<file path="src/rtl/multi_control_ext.sv">
// multi_control_ext: multi-cycle MIPS control FSM with memory-ready stalls, extended opcodes and counters
module multi_control_ext #(
    parameter int CNT_W  = 32,
    parameter bit EN_EXT = 1'b1
) (
    input  logic             clk,
    input  logic             rst,
    input  logic [5:0]       OP,
    input  logic [5:0]       FUNC,
    input  logic             mem_ready,
    output logic             PCWrite,
    output logic             PCWriteCond,
    output logic             PCWriteCondNeg,
    output logic             IorD,
    output logic             MemRead,
    output logic             MemWrite,
    output logic             IRWrite,
    output logic             ALUSrcA,
    output logic             RegWrite,
    output logic [1:0]       MemtoReg,
    output logic [1:0]       RegDst,
    output logic [1:0]       PCSource,
    output logic [1:0]       ALUOp,
    output logic [1:0]       ALUSrcB,
    output logic [3:0]       state,
    output logic [4:0]       LED,
    output logic             illegal,
    output logic [CNT_W-1:0] cycle_cnt,
    output logic [CNT_W-1:0] instr_cnt
);
    typedef enum logic [3:0] {
        S_IF = 4'd0, S_ID = 4'd1, S_MEMADR = 4'd2, S_MEMRD = 4'd3,
        S_MEMWB = 4'd4, S_MEMWR = 4'd5, S_EXE = 4'd6, S_RWB = 4'd7,
        S_BEQ = 4'd8, S_JMP = 4'd9, S_ADDI = 4'd10, S_ADDIWB = 4'd11,
        S_BNE = 4'd12, S_JAL = 4'd13, S_JR = 4'd14, S_BAD = 4'd15
    } state_t;
    state_t cur, nxt;
    logic [4:0] led_nxt;
    logic bad_op;
    assign state = cur;
    // next state, decoded instruction class and per-state control outputs; reset masks every strobe
    always_comb begin
        nxt = S_IF;
        led_nxt = 5'b0;
        bad_op = 1'b0;
        PCWrite = 1'b0;
        PCWriteCond = 1'b0;
        PCWriteCondNeg = 1'b0;
        IorD = 1'b0;
        MemRead = 1'b0;
        MemWrite = 1'b0;
        IRWrite = 1'b0;
        ALUSrcA = 1'b0;
        RegWrite = 1'b0;
        MemtoReg = 2'd0;
        RegDst = 2'd0;
        PCSource = 2'd0;
        ALUOp = 2'd0;
        ALUSrcB = 2'd0;
        case (cur)
            S_IF: begin
                MemRead = 1'b1;
                ALUSrcB = 2'd1;
                IRWrite = mem_ready;
                PCWrite = mem_ready;
                nxt = mem_ready ? S_ID : S_IF;
            end
            S_ID: begin
                ALUSrcB = 2'd3;
                case (OP)
                    6'b000000:
                        if (FUNC != 6'b001000) begin
                            nxt = S_EXE;
                            led_nxt = 5'b00001;
                        end else if (EN_EXT) begin
                            nxt = S_JR;
                            led_nxt = 5'b10000;
                        end else bad_op = 1'b1;
                    6'b100011, 6'b101011: begin
                        nxt = S_MEMADR;
                        led_nxt = OP[3] ? 5'b00010 : 5'b00100;
                    end
                    6'b000100: begin
                        nxt = S_BEQ;
                        led_nxt = 5'b01000;
                    end
                    6'b000101:
                        if (EN_EXT) begin
                            nxt = S_BNE;
                            led_nxt = 5'b01000;
                        end else bad_op = 1'b1;
                    6'b000010: begin
                        nxt = S_JMP;
                        led_nxt = 5'b10000;
                    end
                    6'b000011:
                        if (EN_EXT) begin
                            nxt = S_JAL;
                            led_nxt = 5'b10000;
                        end else bad_op = 1'b1;
                    6'b001000:
                        if (EN_EXT) begin
                            nxt = S_ADDI;
                            led_nxt = 5'b00001;
                        end else bad_op = 1'b1;
                    default: bad_op = 1'b1;
                endcase
            end
            S_MEMADR: begin
                ALUSrcA = 1'b1;
                ALUSrcB = 2'd2;
                nxt = OP[3] ? S_MEMWR : S_MEMRD;
            end
            S_MEMRD: begin
                MemRead = 1'b1;
                IorD = 1'b1;
                nxt = mem_ready ? S_MEMWB : S_MEMRD;
            end
            S_MEMWB: begin
                RegWrite = 1'b1;
                MemtoReg = 2'd1;
            end
            S_MEMWR: begin
                MemWrite = 1'b1;
                IorD = 1'b1;
                nxt = mem_ready ? S_IF : S_MEMWR;
            end
            S_EXE: begin
                ALUSrcA = 1'b1;
                ALUOp = 2'd2;
                nxt = S_RWB;
            end
            S_RWB: begin
                RegWrite = 1'b1;
                RegDst = 2'd1;
            end
            S_BEQ: begin
                ALUSrcA = 1'b1;
                ALUOp = 2'd1;
                PCWriteCond = 1'b1;
                PCSource = 2'd1;
            end
            S_BNE: begin
                ALUSrcA = 1'b1;
                ALUOp = 2'd1;
                PCWriteCondNeg = 1'b1;
                PCSource = 2'd1;
            end
            S_JMP: begin
                PCWrite = 1'b1;
                PCSource = 2'd2;
            end
            S_ADDI: begin
                ALUSrcA = 1'b1;
                ALUSrcB = 2'd2;
                nxt = S_ADDIWB;
            end
            S_ADDIWB: RegWrite = 1'b1;
            S_JAL: begin
                RegWrite = 1'b1;
                RegDst = 2'd2;
                MemtoReg = 2'd2;
                PCWrite = 1'b1;
                PCSource = 2'd2;
            end
            S_JR: begin
                PCWrite = 1'b1;
                PCSource = 2'd3;
            end
            default: bad_op = 1'b1;
        endcase
        if (rst) begin
            PCWrite = 1'b0;
            PCWriteCond = 1'b0;
            PCWriteCondNeg = 1'b0;
            IRWrite = 1'b0;
            RegWrite = 1'b0;
            MemRead = 1'b0;
            MemWrite = 1'b0;
        end
    end
    // state register
    always_ff @(posedge clk) begin
        cur <= rst ? S_IF : nxt;
    end
    // class LEDs load on every decode; illegal flag is sticky until reset
    always_ff @(posedge clk) begin
        if (rst) begin
            LED <= 5'b0;
            illegal <= 1'b0;
        end else begin
            if (cur == S_ID) LED <= led_nxt;
            if (bad_op) illegal <= 1'b1;
        end
    end
    // wrapping cycle counter and completed-fetch counter
    always_ff @(posedge clk) begin
        if (rst) begin
            cycle_cnt <= '0;
            instr_cnt <= '0;
        end else begin
            cycle_cnt <= cycle_cnt + 1'b1;
            if (cur == S_IF && mem_ready) instr_cnt <= instr_cnt + 1'b1;
        end
    end
endmodule

</file>
<file path="config.mk">
export PLATFORM = asap7
export DESIGN_NAME = multi_control_ext
export DESIGN_NICKNAME = d
export VERILOG_FILES = /design/src/rtl/multi_control_ext.sv
export SDC_FILE = /design/constraint.sdc
export NUM_CORES = 1
export LEC_CHECK = 0
export BUFFER_PORTS_ARGS = -buffer_cell BUFx2_ASAP7_75t_R
export CORE_MARGIN = 1
export CORE_UTILIZATION = 45
export CORNER = TC
export CTS_CLUSTER_SIZE = 12
export DETAILED_ROUTE_END_ITERATION = 12
export GPL_TIMING_DRIVEN = 0
export PLACE_DENSITY = 0.7
export SKIP_CTS_REPAIR_TIMING = 1
export SLEW_MARGIN = 10
export SYNTH_ARGS = -nofsm -noshare
export SYNTH_HDL_FRONTEND = slang
export SYNTH_SLANG_ARGS = --single-unit
</file>
<file path="constraint.sdc">
# times in ps, capacitances in fF
create_clock -name clk -period 450 [get_ports clk]
set_input_delay 135 -clock clk [delete_from_list [all_inputs] [get_ports clk]]
set_output_delay 135 -clock clk [all_outputs]
set_load 1 [all_outputs]
</file>
# Word-level counts from Yosys, hierarchy flattened
# Index checks and enable logic that the tools add are counted.
# W data, S select, Z words.
# op_classes
addsub,2
mul,0
div,0
magnitude_cmp,0
eq_ne,22
shift,0
n_mux,33
bitwise,0
n_reduce_logical,16
# ops
cell,count
$add A32 B1 Y32 const B,2
$pmux W4 S7,2
$eq A4 B4 Y1 const B,7
$pmux W5 S5,1
$mux W1,17
$eq A4 B3 Y1 const B,4
$reduce_or A2 Y1,8
$reduce_or A14 Y1,1
$eq A6 B2 Y1 const B,2
$eq A6 B3 Y1 const B,2
$eq A6 B6 Y1 const B,2
$mux W3,4
$pmux W2 S2,3
$pmux W2 S3,2
$eq A4 B2 Y1 const B,2
$reduce_or A8 Y1,1
$eq A6 B4 Y1 const B,1
$logic_not A6 Y1,1
$ne A6 B4 Y1 const B,1
$mux W5,1
$reduce_or A5 Y1,1
$eq A4 B1 Y1 const B,1
$logic_not A4 Y1,1
$mux W4,1
other kinds (4),5
# totals
register_bits,74
latch_bits,0
mem_bits_rw,0
mem_bits_ro,0
inputBits,15
out_inout_bits,93
wordCells,78
mem_count,0

# Longest topological paths before layout
# Gate-level depths: netlist of the first run.
# depth
ltp_word,4
depth_mapped,7
mapped_depth_nobuf,5

# Worst setup path after synthesis of the first run
# Ideal clock, no wire load.
# synth_path
path_kind,input to output
startpoint,input port rst
endpoint,output port MemWrite
arrival_time_ps,257.7
required_ps,315.0
path_slack_ps,57.3
cell_stages,4
path_buffers,2
path_cell_list,BUFx2 > INVx1 > BUFx2 > AND3x1
# synth_via
elab_chain_cells,1
# synth_lines
item,line,rtl
start: declaration,7,"input logic rst,"
$mux W1,172,if (rst) begin
end: declaration,16,"output logic MemWrite,"
# Every way passes these cells.

# Worst setup path after layout of the first run
# Ends and elaborated chain as after synthesis.

==> results of run 1 <==
-- worst paths after layout --
kind                                            startpoint                          to  slack [ps]  depth (start not counted)
worst max-delay path                                   rst                    MemWrite          24                          5
worst min-delay path                   LED[0]$_SDFFE_PP0P_         LED[0]$_SDFFE_PP0P_          59                          1
worst min register to register         LED[0]$_SDFFE_PP0P_         LED[0]$_SDFFE_PP0P_          59                          1
worst max register to register  instr_cnt[10]$_SDFFE_PP0P_  instr_cnt[29]$_SDFFE_PP0P_         113                          6
-- layout make-up --
class	count	share of cell area
clock buffer	13	0.0205
tap	82	0.0343
sequential	74	0.309
multi-input combinational	300	0.439
buffer	27	0.0313
timing repair buffer	104	0.109
clock inverter	3	0.00355
inverter	84	0.0531
-- cells in the mapped netlist --
library cell  number
AO21x1            11
NOR3x1             2
NAND2x1           24
INVx1             84
OA21x2            11
AOI211x1           1
OR4x1             31
OA211x2           13
AND4x1             1
NOR2x1             9
AND2x2            27
NAND3x2            1
OR2x2             15
XOR2x2             2
OR3x1             43
AND3x1            37
AOI21x1           13
BUFx6f             2
AND3x2             1
DFFHQNx1          74
AO32x1             1
AND5x1             1
OAI21x1           31
OR5x1              8
BUFx3              5
BUFx2             20
XNOR2x2           17
-- per-stage QoR --
| stage | instances | hold slack [ps] | util |
|---|---|---|---|
| after detailed placement | 671 | 58.6 | 0.545 |
| after global placement | 671 | 58.8 | 0.545 |
| after floorplan | 485 | 56.5 | - |
| after CTS | 687 | 60.0 | 0.558 |
| final | 687 | 59.1 | 0.559 |
| after global routing | 687 | 61.4 | 0.559 |
-- power by group through the flow --
| stage | Sequential (mW) | Combinational [mW] | Clock, mW |
|---|---|---|---|
| 4_1_cts | 0.198 | 0.0327 | 0.131 |
| 5_1_grt | 0.198 | 0.0343 | 0.137 |
| 2_1_floorplan | 0.207 | 0.0232 | 0 |
| 3_5_place_dp | 0.207 | 0.0327 | 0 |
| 3_3_place_gp | 0.207 | 0.0324 | 0 |
| 6_report | 0.198 | 0.0324 | 0.128 |
-- critical path: cells and delay by family --
kind / cells / cell delay [ps]
buffers and inverters: 4 / 119
AND/OR/NAND/NOR: 1 / 30
-- state kept, by name, indices dropped and copies added (netlist names) --
name	flops
cycle_cnt	32
instr_cnt	32
LED	5
state	4
illegal	1
-- cells by family (layout without fill, tap and decap cells) --
logic type	Yosys count	in the layout	share of synthesized area
AOI/OAI and AO/OA	81	81	0.155
xor gates and xnor gates	19	19	0.0524
buffers and inverters	111	231	0.101
DFF	74	74	0.371
and+or+nand+nor	200	200	0.320
-- cell usage in the layout (no fill, tap or decap), drive strengths merged, types with 13 or more instances in the layout --
master	instances
XNOR2	17
OR4	31
AND2	27
NAND2	24
OR3	43
INV	87
OR2	15
AND3	38
OA211	13
AOI21	13
BUF	144
OAI21	31
DFFHQN	74
-- metal layers --
layer | track usage | routed length [µm]
M7 | 0 | 0
M3 | 0.162 | 561
M2 | 0.181 | 483
M6 | 0 | 0
M4 | 0.0286 | 79
M5 | 0.0304 | 43
==> results.yml, run 1 <==
die:
  io_pins: 108
  fp-row-count: 41
  die_area_um2: 179
  core_um2: 125
  fp.dieH_um: 13.4
  start_util: 0.465
  dieWidth_um: 13.4
hold_path:
  hold_class: "flip-flop to flip-flop"
cts:
  cts_tree: "built"
  clk_root_buffer_cell: "BUFx4"
  cts.clk_slew.worst_paths_ps: 23
  htreeDepth: 3
  numCtsBuffers: 9
  clk_latency_ps: 63
  clock-sinks: 74
  cts_buffer_depth: 2
logic_synthesis:
  ys_warn_count: 1
  synth_area_um2: 58.1
  syn_avg_cell_area_um2: 0.120
  ys_top_cells_by_area: "DFFHQNx1 37%, OR3x1 6.5%, INVx1 6.3%"
  ys_seq_area_frac: 0.371
  synth_top_cell_area_share: 0.371
  synth.ff_latch_count: 74
  postSynthCellCount: 485
  ys_types: 27
  yosysTopAreaCell: "DFFHQNx1"
  syn-num-nets: 500
worst_setup_path:
  endpoint_kind: "output port"
  crit_fanout: 10
  cpPeakStageDelay_ps: 39
  required_ps: 315
  critPathLaunchType: "primary input"
  path_class: "primary input to output port"
  path_common_cell: "BUFx2"
  crit_arrival_ps: 291
  cp_cell_sequence: "BUFx2 > INVx2 > BUFx2 > AND3x1 > BUFx2"
  crit_slowest_cell: "BUFx2"
pwr:
  combPwrFrac: 0.090
  p_int_mw: 0.270
  powerDensity_nw_per_um2: 5140
  pwr-share-seq: 0.553
  finalPower_mw: 0.359
  net-switching-power_mw: 0.0889
  power.leakage_nw: 70.4
  p_clk_frac: 0.357
  p_sw_frac: 0.248
  vdd_drop_max_v: 0.00313
route:
  vias_per_cell: 6.48
  firstDrtPassIters: 3
  final_antenna_net_count: 0
  wl_per_cell_um: 1.70
  via_count: 4449
  totalWireLength_mm: 1.17
  drtIter0Drc: 82
  drc: 0
sta:
  setup_violations: 0
  tns_ps: 0
  rsz0062_at_grt: "no"
  tightest_slew_ps: 67.4
  period_minus_slack_ps: 426
  relSlewSlack: 0.789
  finalWorstSetupSlack_ps: 23.8
  worst_clock_skew_ps: 3.77
  post-route-period-util: 0.947
  drv_slew: 0
  hold_viol: 0
  fmax_mhz: 2350
global_route:
  gr-total-overflow: 0
  grt_pass1_vias: 4350
  grt_util_all_layers: 0.0822
  grt_start_max_net_pins: 13
  grt_pass1_wl_mm: 1.94
run:
  cap_violations: 0
outcome:
  status: "finished clean"
placement:
  place_ws_ps: 3.39
  gp_congestion: 0.543
  placed_cell_area_um2: 68.1
  dp_hpwl_um: 905
  portBuffers: 104
layout:
  fillCellCount: 705
  multi_input_area_um2: 30.7
  drive_gt1_frac: 0.390
  fin_nets: 615
  diodes: 0
  final-seq-area_um2: 21.6
  fin_area_um2: 69.8
  syn2layout_area_growth_pct: 20.1
Note: power is estimated with default switching activity, not from simulation.
==> run 2: changes to the inputs <==
- PLACE_DENSITY: 0.7 -> 0.82
- TNS_END_PERCENT: default -> 50
==> run 2 against run 1 <==
  * Combinational power about the same
  * Clock power rose by 15%
  * Flip-flop and latch count is the same
  * Sequential share of layout area decreased by 0.12 points
  * Count of clock-buffer cells in the layout unchanged
  * Largest power group unchanged
==> results.yml, run 2 (same netlist as run 1, synthesis figures left out) <==
die:
  start_util: 0.465
  io_pins: 108
  die_area_um2: 179
  dieWidth_um: 13.4
  fp-row-count: 41
  fp.dieH_um: 13.4
  core_um2: 125
cts:
  cts_buffer_depth: 2
  cts_tree: "built"
  clk_root_buffer_cell: "BUFx4"
  numCtsBuffers: 9
  cts.clk_slew.worst_paths_ps: 23
  htreeDepth: 3
  clk_latency_ps: 64
  clock-sinks: 74
placement:
  gp_congestion: 0.545
  dp.cells: 671
  portBuffers: 104
  dp_hpwl_um: 910
layout:
  fin_nets: 615
  fin_util: 0.561
  syn2layout_area_growth_pct: 20.6
  final_common_cell: "BUFx2"
  most-common-layout-cells: "124 x BUFx2, 83 x INVx1, 74 x DFFHQNx1"
  largestRegisters: "cycle_cnt x32, instr_cnt x32, LED x5"
  finalNonFillerCells: 686
  drive_gt1_frac: 0.387
  diodes: 0
pwr:
  power.leakage_nw: 70.9
  pwr-share-seq: 0.526
  finalPower_mw: 0.377
  vdd_drop_max_v: 0.00425
  p_int_mw: 0.289
  p_sw_frac: 0.234
  p_clk_frac: 0.388
  net-switching-power_mw: 0.0884
  powerDensity_nw_per_um2: 5390
  combPwrFrac: 0.086
route:
  totalWireLength_mm: 1.19
  drt-m2-wl_um: 464
  vias_per_cell: 6.58
  wl_m3_um: 567
  wl_per_cell_um: 1.73
  drtIter0Drc: 99
  wl_m4_um: 109
  via_count: 4516
  drc: 0
  final_antenna_net_count: 0
  firstDrtPassIters: 4
sta:
  drv_slew: 0
  period_minus_slack_ps: 438
  tns_ps: 0
  hold_viol: 0
  setup_violations: 0
  rsz0062_at_grt: "no"
  fmax_mhz: 2280
  holdWs_ps: 59.2
  worst_clock_skew_ps: 4.66
  tightest_slew_ps: 67.0
  relSlewSlack: 0.791
  post-route-period-util: 0.974
worst_setup_path:
  required_ps: 315
  crit_arrival_ps: 303
  crit_fanout: 10
  endpoint_kind: "output port"
  reg2reg_depth: 6
  path_class: "primary input to output port"
  r2r_setup_slack_ps: 111
  critPathLaunchType: "primary input"
global_route:
  gr-total-overflow: 0
  grt_pass1_wl_mm: 1.92
  grt_pass1_vias: 4281
  grt_util_all_layers: 0.0813
  grt_start_max_net_pins: 13
run:
  cap_violations: 0
hold_path:
  hold_class: "flip-flop to flip-flop"
  hold_path_depth: 1
outcome:
  status: "finished clean"
## run 2: final timing paths
kind | start | end
worst max-delay path | rst | MemWrite
worst min-delay path | LED[0]$_SDFFE_PP0P_ | LED[0]$_SDFFE_PP0P_
worst max register to register | instr_cnt[10]$_SDFFE_PP0P_ | instr_cnt[31]$_SDFFE_PP0P_
worst min register to register | LED[0]$_SDFFE_PP0P_ | LED[0]$_SDFFE_PP0P_
## run 2: power by group through the flow
stage / sequential [mW] / combinational (mW) / clock [mW]
4_1_cts: 0.198 / 0.0326 / 0.148
5_1_grt: 0.199 / 0.0340 / 0.154
2_1_floorplan: 0.207 / 0.0232 / 0
3_3_place_gp: 0.207 / 0.0322 / 0
6_report: 0.198 / 0.0324 / 0.147
3_5_place_dp: 0.207 / 0.0325 / 0
## run 2: worst max-delay path, stage by stage
cell    delay (ps)
BUFx2           32
INVx1           37
BUFx2           42
AND3x1          32
BUFx2           20
## run 2: layout make-up
type | instances | area (µm²)
fill | 650 | 54.9
multi-input combinational | 300 | 30.7
sequential | 74 | 21.6
timing repair buffer | 104 | 7.58
inverter | 84 | 3.69
tap | 82 | 2.39
buffer | 27 | 2.19
clock buffer | 13 | 1.79
clock inverter | 2 | 0.175
## run 2: metal layers
| metal | global-route usage | part of all wire | vias to the layer above |
|---|---|---|---|
| M7 | 0 | 0 | - |
| M6 | 0 | 0 | 0 |
| M5 | 0.0269 | 0.036 | 0 |
| M4 | 0.0369 | 0.092 | 59 |
| M3 | 0.157 | 0.48 | 238 |
| M2 | 0.179 | 0.39 | 2372 |
| M1 | - | - | 1847 |
## run 2: metrics by stage
step                setup slack [ps]  instance area, µm²
floorplan                       57.3                58.1
global placement                11.3                68.1
detailed placement              10.1                68.1
CTS                             9.43                70.0
global route                    2.64                70.1
finish                          11.6                70.1
==> run 3: changes to the inputs <==
- clock period: 450 -> 500 ps (I/O delays scaled with it)
==> run 3 against run 2 <==
  * Cell count did not move
  * Clock power fell by 10%
  * Worst setup slack improved by 20 ps
  * Flip-flop and latch count did not move
  * Sequential share of layout area barely moved
  * Die area did not move
  * Critical path type unchanged
  * Highest routed layer unchanged
==> results.yml, run 3 (same netlist as run 1, synthesis figures left out) <==
route:
  firstDrtPassIters: 4
  totalWireLength_mm: 1.19
  drc: 0
  final_antenna_net_count: 0
  vias_per_cell: 6.58
  drt-m2-wl_um: 464
  wl_m3_um: 567
  wl_per_cell_um: 1.73
  wl_m4_um: 109
  drtIter0Drc: 99
  via_count: 4516
global_route:
  grt_util_all_layers: 0.0813
  grt_pass1_vias: 4281
  grt_pass1_wl_mm: 1.92
  grt_start_max_net_pins: 13
  gr-total-overflow: 0
worst_setup_path:
  crit_fanout: 10
  required_ps: 350
  critPathLaunch: "rst"
  r2r_setup_slack_ps: 161
  endpoint_kind: "output port"
  reg2reg_depth: 6
  crit_arrival_ps: 318
  crit-reg2reg-launch: "instr_cnt[10]$_SDFFE_PP0P_"
  r2r-end: "instr_cnt[31]$_SDFFE_PP0P_"
  critPathLaunchType: "primary input"
  path_class: "primary input to output port"
  crit_end: "MemWrite"
run:
  cap_violations: 0
placement:
  place_ws_ps: 30.1
  dp_hpwl_um: 910
  portBuffers: 104
  gp_congestion: 0.545
  dp.cells: 671
outcome:
  status: "finished clean"
cts:
  clk_latency_ps: 64
  cts.clk_slew.worst_paths_ps: 23
  cts_buffer_depth: 2
  numCtsBuffers: 9
  clk_root_buffer_cell: "BUFx4"
  htreeDepth: 3
  cts_tree: "built"
  clock-sinks: 74
sta:
  worst_clock_skew_ps: 4.66
  period_minus_slack_ps: 468
  tightest_slew_ps: 71.1
  drv_slew: 0
  tns_ps: 0
  fmax_mhz: 2140
  post-route-period-util: 0.937
  finalWorstSetupSlack_ps: 31.6
  rsz0062_at_grt: "no"
  hold_viol: 0
  setup_violations: 0
  relSlewSlack: 0.778
die:
  fp.dieH_um: 13.4
  core_um2: 125
  dieWidth_um: 13.4
  die_area_um2: 179
  start_util: 0.465
  io_pins: 108
  fp-row-count: 41
pwr:
  power.leakage_nw: 70.9
  vdd_drop_max_v: 0.00382
  powerDensity_nw_per_um2: 4850
  finalPower_mw: 0.340
layout:
  most-common-layout-cells: "124 x BUFx2, 84 x INVx1, 74 x DFFHQNx1"
  diodes: 0
  largestRegisters: "cycle_cnt x32, instr_cnt x32, LED x5"
  drive_gt1_frac: 0.386
  fin_nets: 615
  syn2layout_area_growth_pct: 20.6
  final_common_cell: "BUFx2"
  finalNonFillerCells: 686
hold_path:
  hold_class: "flip-flop to flip-flop"
run 3: cell count changes in the layout (fill, tap and decap cells not counted):
cell	previous run	this run
INVx1	83	84
INVx2	1	0
run 3: routing by layer:
| metal | track usage | part of all wire |
|---|---|---|
| M7 | 0 | 0 |
| M6 | 0 | 0 |
| M5 | 0.0269 | 0.036 |
| M4 | 0.0369 | 0.092 |
| M3 | 0.157 | 0.48 |
| M2 | 0.179 | 0.39 |
run 3: where the power goes:
group	leakage [nW]	switching [mW]	internal (mW)
sequential	16.2	0.00158	0.177
combinational	52.0	0.0158	0.0132
clock	2.58	0.0621	0.0698
run 3: through the flow:
stage	instance area, µm²	util	hold WS [ps]
final	70.0	0.561	59.2
after global routing	70.0	0.561	60.6
after CTS	70.0	0.561	59.4
after detailed placement	68.1	0.545	58.0
after global placement	68.1	0.545	58.8
after floorplan	58.1	-	56.5
run 3: how the worst min path moves through the flow:
| stage | start | endpoint | slack [ps] | depth (start not counted) |
|---|---|---|---|---|
| 4_1_cts | LED[0]$_SDFFE_PP0P_ | LED[0]$_SDFFE_PP0P_ | 59 | 1 |
| 5_1_grt | LED[0]$_SDFFE_PP0P_ | LED[0]$_SDFFE_PP0P_ | 61 | 1 |
| 3_3_place_gp | LED[0]$_SDFFE_PP0P_ | LED[0]$_SDFFE_PP0P_ | 59 | 1 |
| 6_report | LED[0]$_SDFFE_PP0P_ | LED[0]$_SDFFE_PP0P_ | 59 | 1 |
| 3_5_place_dp | LED[0]$_SDFFE_PP0P_ | LED[0]$_SDFFE_PP0P_ | 58 | 1 |
| 2_1_floorplan | LED[0]$_SDFFE_PP0P_ | LED[0]$_SDFFE_PP0P_ | 56 | 1 |
run 3: critical path, stage by stage:
cell and delay (ps):
BUFx2 32, INVx1 37, BUFx2 42, AND3x1 32, BUFx2 20
run 3: cell type report:
class	instances	area, µm²
fillers	651	54.9
multi-input cells	300	30.7
flip-flops and latches	74	21.6
repair buffers	104	7.58
inverters	84	3.67
well taps	82	2.39
plain buffers	27	2.19
clock buffers	13	1.79
clock inverters	2	0.175
